<file path="src/rtl/pcie_sw_pkg.sv">
// pcie_sw_pkg: shared widths and FSM encodings for the PCIe class-FIFO switch
package pcie_sw_pkg;
    localparam int DATA_SIZE = 8;
    localparam int NUM_IN = 4;
    typedef enum logic [1:0] {
        ST_IDLE = 2'd0,
        ST_POP  = 2'd1,
        ST_WAIT = 2'd2,
        ST_PUSH = 2'd3
    } state_t;
endpackage

</file>
<file path="src/rtl/rr_priority_picker.sv">
// rr_priority_picker: combinational round-robin pick of the first request at or after ptr
module rr_priority_picker (
    input  logic [3:0] req,
    input  logic [1:0] ptr,
    output logic       gnt_valid,
    output logic [1:0] gnt_idx
);
    logic [7:0] dbl;
    logic [3:0] rot;
    logic [1:0] enc;
    always_comb begin
        dbl = {req, req} >> ptr;
        rot = dbl[3:0];
        enc = rot[0] ? 2'd0 : rot[1] ? 2'd1 : rot[2] ? 2'd2 : 2'd3;
        gnt_valid = |req;
        gnt_idx = enc + ptr;
    end
endmodule

</file>
<file path="src/rtl/pcie_rr_pop_arbiter.sv">
// pcie_rr_pop_arbiter: round-robin drain of four class FIFOs into one egress stream
module pcie_rr_pop_arbiter
    import pcie_sw_pkg::*;
(
    input  logic                      clk,
    input  logic                      reset,
    input  logic [NUM_IN-1:0]         fifo_empty,
    input  logic [NUM_IN*DATA_SIZE-1:0] fifo_data,
    input  logic [NUM_IN-1:0]         dest_pause,
    output logic [NUM_IN-1:0]         pop,
    output logic                      push,
    output logic [DATA_SIZE-1:0]      data_out,
    output logic [1:0]                grant_idx,
    output logic                      busy,
    output logic [7:0]                word_count
);
    state_t state, state_nxt;
    logic [1:0] rr_ptr;
    logic [1:0] gnt_idx;
    logic gnt_valid;
    logic go;
    logic [NUM_IN-1:0] pop_nxt;

    rr_priority_picker u_picker (
        .req(~fifo_empty),
        .ptr(rr_ptr),
        .gnt_valid(gnt_valid),
        .gnt_idx(gnt_idx)
    );

    // Requests and pause only matter in IDLE; later states run to PUSH unconditionally.
    always_comb begin
        go = (state == ST_IDLE) && gnt_valid && !(|dest_pause);
        state_nxt = (state == ST_IDLE) ? (go ? ST_POP : ST_IDLE) : state_t'(state + 2'd1);
        pop_nxt = '0;
        pop_nxt[gnt_idx] = go;
        busy = state != ST_IDLE;
    end

    always_ff @(posedge clk) begin
        if (!reset)
            state <= ST_IDLE;
        else
            state <= state_nxt;
    end

    always_ff @(posedge clk) begin
        if (!reset) begin
            pop <= '0;
            push <= 1'b0;
            data_out <= '0;
            grant_idx <= 2'd0;
            word_count <= 8'd0;
            rr_ptr <= 2'd0;
        end else begin
            pop <= pop_nxt;
            push <= state == ST_WAIT;
            if (go)
                grant_idx <= gnt_idx;
            if (state == ST_WAIT)
                data_out <= fifo_data[grant_idx*DATA_SIZE +: DATA_SIZE];
            if (state == ST_PUSH) begin
                word_count <= word_count + 8'd1;
                rr_ptr <= grant_idx + 2'd1;
            end
        end
    end
endmodule

</file>
<file path="config.mk">
export PLATFORM = asap7
export DESIGN_NAME = pcie_rr_pop_arbiter
export DESIGN_NICKNAME = d
export VERILOG_FILES = /design/src/rtl/pcie_sw_pkg.sv /design/src/rtl/rr_priority_picker.sv /design/src/rtl/pcie_rr_pop_arbiter.sv
export SDC_FILE = /design/constraint.sdc
export NUM_CORES = 1
export LEC_CHECK = 0
export ABC_AREA = 1
export BUFFER_PORTS_ARGS = -buffer_cell BUFx2_ASAP7_75t_R
export CAP_MARGIN = 20
export CELL_PAD_IN_SITES_DETAIL_PLACEMENT = 1
export CELL_PAD_IN_SITES_GLOBAL_PLACEMENT = 2
export CORE_MARGIN = 1
export CORE_UTILIZATION = 31
export CORNER = WC
export CTS_CLUSTER_SIZE = 10
export DETAILED_ROUTE_END_ITERATION = 16
export PLACE_DENSITY = 0.77
export SETUP_SLACK_MARGIN = 15.0
export SYNTH_ARGS = -nofsm -noshare
export SYNTH_HDL_FRONTEND = slang
export SYNTH_SLANG_ARGS = --single-unit
</file>
<file path="constraint.sdc">
# times in ps, capacitances in fF
create_clock -name clk -period 440 [get_ports clk]
set_input_delay 88 -clock clk [delete_from_list [all_inputs] [get_ports clk]]
set_output_delay 88 -clock clk [all_outputs]
set_load 5 [all_outputs]
</file>
==> results of run 1 <==
==> cell type report <==
cell class | count | area share, %
clock buffer | 3 | 0.6623
tap | 66 | 5.828
inverter | 38 | 5.342
timing repair buffer | 74 | 16.51
multi-input combinational | 144 | 47.46
clock inverter | 1 | 0.3532
sequential | 27 | 23.84
==> path summary, 6_finish.rpt <==
kind,start,end,cells past startpoint
worst min register to register,word_count[6]$_SDFFE_PN0P_,word_count[6]$_SDFFE_PN0P_,2
worst max register to register,rr_ptr[0]$_SDFFE_PN0P_,pop[0]$_SDFF_PN0_,11
worst max-delay path,grant_idx[1]$_SDFFE_PN0P_,grant_idx[1],3
worst min-delay path,fifo_data[13],data_out[5]$_SDFFE_PN0P_,3
==> cells in the mapped netlist <==
cell | number | area share, %
AND2x2_ASAP7_75t_R | 4 | 1.3
AND2x4_ASAP7_75t_R | 2 | 1.1
AND3x1_ASAP7_75t_R | 5 | 1.7
AND4x1_ASAP7_75t_R | 2 | 0.78
AO21x1_ASAP7_75t_R | 5 | 1.7
AOI21x1_ASAP7_75t_R | 11 | 4.9
BUFx12f_ASAP7_75t_R | 1 | 1.0
BUFx2_ASAP7_75t_R | 4 | 1.1
BUFx3_ASAP7_75t_R | 3 | 1.0
DFFHQNx1_ASAP7_75t_R | 27 | 30
INVx1_ASAP7_75t_R | 32 | 5.4
INVx2_ASAP7_75t_R | 6 | 1.3
NAND2x1_ASAP7_75t_R | 8 | 2.7
NAND2x2_ASAP7_75t_R | 9 | 5.0
NAND3x1_ASAP7_75t_R | 2 | 1.2
NOR2x1_ASAP7_75t_R | 10 | 3.4
NOR2x2_ASAP7_75t_R | 7 | 3.9
NOR3x1_ASAP7_75t_R | 4 | 2.5
OA21x2_ASAP7_75t_R | 56 | 22
OAI21x1_ASAP7_75t_R | 7 | 3.1
OR3x1_ASAP7_75t_R | 9 | 3.0
XOR2x2_ASAP7_75t_R | 3 | 1.8
==> worst min-delay path, cell delays in order <==
cell,delay (ps)
BUFx2_ASAP7_75t_R,23
OA21x2_ASAP7_75t_R,34
OA21x2_ASAP7_75t_R,34
==> through the flow <==
stage               utilization, %  worst slack [ps]  area, µm²  power [µW]  hold slack [ps]
CTS                          40.47             26.14      32.91       113.5            60.41
global placement             40.06             39.98      32.57       89.07            98.39
finish                       40.61             31.33      33.02       112.6            61.29
floorplan                        -             65.84      26.11       80.90            95.14
global route                 40.61             15.51      33.02       116.9            54.73
detailed placement           40.06             32.99      32.57       89.20            99.54
==> state kept, by name, summed over array words and instances (netlist names) <==
| name | flops |
|---|---|
| data_out | 8 |
| word_count | 8 |
| pop | 4 |
| grant_idx | 2 |
| rr_ptr | 2 |
| state | 2 |
| push | 1 |
==> where the power goes <==
group          internal, µW  switching [µW]  total, µW
Clock                  7.08            18.9       26.0
Combinational          13.2            13.4       26.9
Sequential             59.0           0.716       59.8
Total                  79.2            33.0        113
==> metal layers <==
layer / GRT usage, % / vias up
M4: 3.344 / 31
M1: - / 847
M6: 0 / 0
M3: 11.00 / 92
M5: 1.652 / 0
M2: 11.66 / 1023
M7: 0 / -
==> timing repair <==
action / CTS / global route
setup buffers: 0 / 1
endpoints found under the setup margin: 0 / 3
gates resized for setup: 0 / 2
==> cell families after synthesis <==
group	share of synthesized area (%)
flops	30.15
simple gates	26.58
buf+inv	9.827
xor+xnor	1.843
compound gates	31.60
==> results.rst, run 1 <==
.. list-table::
   :header-rows: 1

   * - Metric
     - Value
   * - M4 wirelength from detailed routing
     - 64 µm
   * - Avg Cell Area, Syn
     - 0.1203 µm²
   * - Total via count after detailed routing
     - 1993
   * - Critical Path, Cell by Cell
     - INVx1 -> BUFx3 -> BUFx2
   * - Core box area
     - 81.31 µm²
   * - Share of the clock period used by the worst path after layout
     - 92.88%
   * - Cell family with most CP delay
     - buffers and inverters
   * - Cell area power density
     - 3411 nW/µm²
   * - Total Negative Setup Slacks
     - 0 ps
   * - Count of nets left with antenna violations after detail routing
     - 0
   * - Area of the mapped netlist
     - 26.11 µm²
   * - Number of hold violations in the final report
     - 0
   * - NumNets Final
     - 330
   * - Clk pin slew, worst setup/hold paths
     - 81 ps
   * - Number of max-slew violations in the final report
     - 0
   * - Total overflow reported by the global router
     - 0
   * - Die X-Extent
     - 11.18 µm
   * - Clock latency at the later pin of the worst-skew pair
     - 80 ps
   * - Pre-Repair DR Iteration Count
     - 2
   * - Count of maximum capacitance violations
     - 0
   * - Total of warnings raised by yosys
     - 1
   * - Req. time, crit path
     - 352 ps
   * - Quantity of I/O buffers inserted on ports
     - 65
   * - Maximum cell stage delay along the critical path
     - 98 ps
   * - Arrival @ worst endpoint
     - 321 ps
   * - Element type at the critical path end
     - output pin
   * - Top fanout value on the critical path
     - 17
   * - Final setup violation count
     - 0
   * - Highest routed layer
     - M5
   * - Max-slew headroom at the worst pin
     - 57.79%
   * - Launching element type of the critical path
     - flip-flop
   * - CTS Sinks
     - 27
   * - Filler-free cell count of the finished design
     - 353
   * - Total leakage power
     - 0.4524 µW
   * - Pin count of the biggest net entering global routing
     - 18
   * - Fill cells
     - 554
   * - Kind of critical path
     - reg2out
   * - Number of buffers on the longest clock path
     - 2
   * - RSZ-0062 raised after global routing
     - false
   * - Final HPWL DP
     - 460.3 µm
   * - Final critical path time including I/O delays and setup
     - 408.7 ps
   * - Number of cells in the design after placement
     - 348
   * - Register-to-register setup slack
     - 37 ps
   * - Clock tree from TritonCTS
     - done
   * - Register area
     - 7.873 µm²
   * - Total area of multi-input combinational cells
     - 15.67 µm²
   * - Overall track demand over capacity in global routing
     - 5.649%
   * - Die Y
     - 11.18 µm
   * - Wire length of the first global-routing pass
     - 921 µm
   * - Starting density of the core
     - 32.11%
   * - N_diodes
     - 0
   * - Area of the die
     - 124.9 µm²
   * - Number of nets produced by synthesis
     - 259
   * - M3 Wirelength
     - 248 µm
   * - Portion of the post-synthesis area used by sequential elements
     - 30.15%
   * - Count of H-tree levels built during CTS
     - 1
   * - Row cnt
     - 33
   * - Setup Skew
     - 10.21 ps
   * - Synthesis-to-layout area growth
     - 26.46%
   * - Placer congestion estimate
     - 0.5204
   * - WL final
     - 558 µm
   * - Number of I/O pins
     - 66
   * - Synth Instances
     - 217
   * - Unique cell type count in the Yosys netlist
     - 22
   * - Worst-margin pin slew
     - 135.1 ps
   * - Vias in the first global route
     - 2078
   * - Flops & latches, synth
     - 27
   * - Inserted Clock Buffers
     - 3
   * - Max stage delay cell, worst path
     - DFFHQNx1_ASAP7_75t_R
   * - Min-delay worst type
     - in2reg
   * - Highest ir drop seen on vdd
     - 747.0 µV
   * - Count of hold-fix buffers inserted at cts
     - 0
   * - Max Freq
     - 2447 MHz
   * - Most used cells in the layout excluding fill and tap cells
     - 75 x BUFx2_ASAP7_75t_R, 56 x OA21x2_ASAP7_75t_R, 31 x INVx1_ASAP7_75t_R
   * - Post-detailed-route DRC marker count
     - 0
   * - Number of buffers and inverters on the critical path
     - 3
   * - Number of DRC markers after the initial detailed-route iteration
     - 9
   * - Most common library cell in the layout ignoring fill and taps
     - BUFx2_ASAP7_75t_R
   * - Result of the run
     - finished clean
   * - CTS root buffer
     - BUFx2_ASAP7_75t_R
   * - Ratio of cells with drive above 1 in the final layout
     - 57.84%
   * - M2 Wirelength
     - 220 µm
   * - Number of vias per cell
     - 5.646
   * - Routed wirelength normalized by instance count
     - 1.581 µm
(Power assumes the default switching activity.)
==> inputs of run 2 (changes only) <==
--- a/config.mk
+++ b/config.mk
@@ -8,13 +8,14 @@
 export ABC_AREA = 1
 export BUFFER_PORTS_ARGS = -buffer_cell BUFx2_ASAP7_75t_R
 export CAP_MARGIN = 20
-export CELL_PAD_IN_SITES_DETAIL_PLACEMENT = 1
+export CELL_PAD_IN_SITES_DETAIL_PLACEMENT = 2
 export CELL_PAD_IN_SITES_GLOBAL_PLACEMENT = 2
 export CORE_MARGIN = 1
 export CORE_UTILIZATION = 31
 export CORNER = WC
 export CTS_CLUSTER_SIZE = 10
 export DETAILED_ROUTE_END_ITERATION = 16
+export GPL_ROUTABILITY_DRIVEN = 0
 export PLACE_DENSITY = 0.77
 export SETUP_SLACK_MARGIN = 15.0
 export SYNTH_ARGS = -nofsm -noshare
==> run 2 against run 1 <==
Net effect: global-route usage up 0.25 points; cell count down 0.28%; critical path depth unchanged; hold slack better by 5.3 ps; core utilization unchanged; via count down 0.15%; first-iteration DRC count rose to 3.7 times the previous value; routed wire length up 4.5%; design area unchanged; worst setup slack better by 6.5 ps; count of clock-buffer cells in the layout up 1; flip-flop and latch count unchanged.
==> results.rst, run 2 (same netlist as run 1, synthesis figures left out) <==
.. list-table::
   :header-rows: 1

   * - Metric
     - Value
   * - Hold depth
     - 3 (unchanged)
   * - Share of the clock period used by the worst path after layout
     - 91.40% (-1.5 points)
   * - Wire length of the first global-routing pass
     - 952 µm (+3.4%)
   * - NumNets Final
     - 329 (-0.30%)
   * - Most common library cell in the layout ignoring fill and taps
     - BUFx2_ASAP7_75t_R
   * - M2 Wirelength
     - 231 µm (+5.0%)
   * - Result of the run
     - finished clean
   * - Clock latency at the later pin of the worst-skew pair
     - 76 ps (-4 ps)
   * - Total Negative Setup Slacks
     - 0 ps (unchanged)
   * - CTS Sinks
     - 27 (unchanged)
   * - Ratio of cells with drive above 1 in the final layout
     - 57.34% (-0.50 points)
   * - Req. time, crit path
     - 352 ps (about the same)
   * - Crit path setup slack, layout
     - 37.85 ps (+6.527 ps)
   * - Die Y
     - 11.18 µm (unchanged)
   * - Pin count of the biggest net entering global routing
     - 18 (unchanged)
   * - Worst-case hold slack
     - 66.57 ps (+5.284 ps)
   * - Top fanout value on the critical path
     - 17 (unchanged)
   * - Most used cells in the layout excluding fill and tap cells
     - 74 x BUFx2_ASAP7_75t_R, 56 x OA21x2_ASAP7_75t_R, 32 x INVx1_ASAP7_75t_R
   * - Element type at the critical path end
     - output pin
   * - Register-to-Register Path Depth
     - 11 (unchanged)
   * - Clock tree from TritonCTS
     - done
   * - Min-Delay Endpoint
     - data_out[3]$_SDFFE_PN0P_
   * - Routed wirelength normalized by instance count
     - 1.656 µm (+4.8%)
   * - Pre-Repair DR Iteration Count
     - 2 (unchanged)
   * - Synthesis-to-layout area growth
     - 26.46% (unchanged)
   * - Worst slack after detailed placement
     - 30.31 ps (-2.674 ps)
   * - Number of vias per cell
     - 5.653 (+0.13%)
   * - Vias in the first global route
     - 2150 (+3.5%)
   * - Register-to-register setup slack
     - 38 ps (about the same)
   * - Setup Skew
     - 6.563 ps (-3.643 ps)
   * - WL final
     - 583 µm (+4.5%)
   * - Worst R2R End
     - pop[0]$_SDFF_PN0_
   * - Number of DRC markers after the initial detailed-route iteration
     - 33 (+24)
   * - Total leakage power
     - 0.4522 µW (about the same)
   * - Number of I/O pins
     - 66 (unchanged)
   * - Register area
     - 7.873 µm² (unchanged)
   * - Launch instance of the worst register-to-register path
     - rr_ptr[0]$_SDFFE_PN0P_
   * - Number of buffers on the longest clock path
     - 2 (unchanged)
   * - Clk pin slew, worst setup/hold paths
     - 71 ps (-10 ps)
   * - Total overflow reported by the global router
     - 0 (unchanged)
   * - Quantity of I/O buffers inserted on ports
     - 65 (unchanged)
   * - Total via count after detailed routing
     - 1990 (-0.15%)
   * - Highest ir drop seen on vdd
     - 991.2 µV (+33%)
   * - Launching element type of the critical path
     - flip-flop
   * - N_diodes
     - 0 (unchanged)
   * - Final HPWL DP
     - 485.4 µm (+5.5%)
   * - Count of nets left with antenna violations after detail routing
     - 0 (unchanged)
   * - Total area of multi-input combinational cells
     - 15.67 µm² (unchanged)
   * - CTS root buffer
     - BUFx2_ASAP7_75t_R
   * - Post-CTS setup-driven buffer insertion count
     - 0 (unchanged)
   * - M4 wirelength from detailed routing
     - 66 µm (+3.1%)
   * - Kind of critical path
     - reg2out
   * - Row cnt
     - 33 (unchanged)
   * - Number of max-slew violations in the final report
     - 0 (unchanged)
   * - Die X-Extent
     - 11.18 µm (unchanged)
   * - Largest registers
     - data_out x8, word_count x8, pop x4
   * - Count of H-tree levels built during CTS
     - 1 (unchanged)
   * - Inserted Clock Buffers
     - 3 (unchanged)
   * - Area after detailed placement
     - 32.57 µm² (unchanged)
   * - Final setup violation count
     - 0 (unchanged)
   * - Starting density of the core
     - 32.11% (unchanged)
   * - Fill cells
     - 557 (+0.54%)
   * - Min-delay worst type
     - in2reg
   * - Area of all placed cells without fillers
     - 33.02 µm² (unchanged)
   * - M3 Wirelength
     - 263 µm (+6.0%)
   * - Worst-margin pin slew
     - 138.7 ps (+3.633 ps)
   * - Cell area power density
     - 3536 nW/µm² (+3.7%)
   * - Filler-free cell count of the finished design
     - 352 (-0.28%)
   * - Count of maximum capacitance violations
     - 0 (unchanged)
   * - Post-detailed-route DRC marker count
     - 0 (unchanged)
   * - Max Freq
     - 2487 MHz (+1.6%)
   * - Overall track demand over capacity in global routing
     - 5.898% (+0.25 points)
   * - Core box area
     - 81.31 µm² (unchanged)
   * - Arrival @ worst endpoint
     - 314 ps (-7 ps)
   * - Number of hold violations in the final report
     - 0 (unchanged)
   * - Number of cells in the design after placement
     - 348 (unchanged)
   * - Min-Delay Startpoint
     - fifo_data[11]
   * - RSZ-0062 raised after global routing
     - false
   * - Final critical path time including I/O delays and setup
     - 402.1 ps (-6.527 ps)
   * - Max-slew headroom at the worst pin
     - 56.65% (-1.1 points)
   * - Area of the die
     - 124.9 µm² (unchanged)
==> run 2: cell count changes in the layout (fill, tap and decap cells not counted), sizes merged <==
cell / change
INV: -1
==> run 2: critical path: stages, from the launching register on <==
cell	delay (ps)
DFFHQNx1_ASAP7_75t_R	95
INVx1_ASAP7_75t_R	29
BUFx3_ASAP7_75t_R	55
BUFx2_ASAP7_75t_R	57
==> run 2: area by class of cell <==
| cell class | count | area share, % |
|---|---|---|
| Timing Repair Buffer | 73 | 16.29 |
| Sequential cell | 27 | 23.84 |
| Tap cell | 66 | 5.828 |
| Inverter | 38 | 5.298 |
| Multi-Input combinational cell | 144 | 47.46 |
| Clock buffer | 4 | 1.280 |
==> run 2: through the flow <==
stage	power [µW]	utilization (%)
after floorplan	80.90	-
after global placement	89.07	40.06
after detailed placement	89.33	40.06
after CTS	117.8	40.58
after global routing	120.7	40.61
final	116.8	40.61
==> run 2: worst max-delay path by stage <==
stage	depth (start not counted)	end	slack (ps)	from
final	3	grant_idx[1]	38	grant_idx[1]$_SDFFE_PN0P_
after global routing	11	pop[0]$_SDFF_PN0_	16	rr_ptr[0]$_SDFFE_PN0P_
after CTS	11	pop[0]$_SDFF_PN0_	25	rr_ptr[0]$_SDFFE_PN0P_
after detailed placement	11	pop[0]$_SDFF_PN0_	30	rr_ptr[0]$_SDFFE_PN0P_
after global placement	11	pop[0]$_SDFF_PN0_	40	rr_ptr[0]$_SDFFE_PN0P_
after floorplan	10	pop[0]$_SDFF_PN0_	66	rr_ptr[0]$_SDFFE_PN0P_
==> run 2: where the power goes <==
group          internal [µW]  total [µW]  leakage [µW]  switching [µW]
clock                   13.1        30.2       0.00707            17.2
sequential              58.9        59.7        0.0684           0.706
combinational           13.1        26.9         0.377            13.4
total                   85.1         117         0.452            31.3
==> run 2: repair_timing <==
action / CTS / global route
hold buffers: 0 / 0
setup endpoints to repair: 0 / 1
resized for setup: 0 / 1
==> run 2: metal layers <==
metal | vias up | part of all wire (%) | global-route usage, %
M1 | 845 | - | -
M2 | 1028 | 40 | 11.70
M3 | 90 | 45 | 11.75
M4 | 27 | 11 | 3.734
M5 | 0 | 3.6 | 1.652
M6 | 0 | 0 | 0
M7 | - | 0 | 0
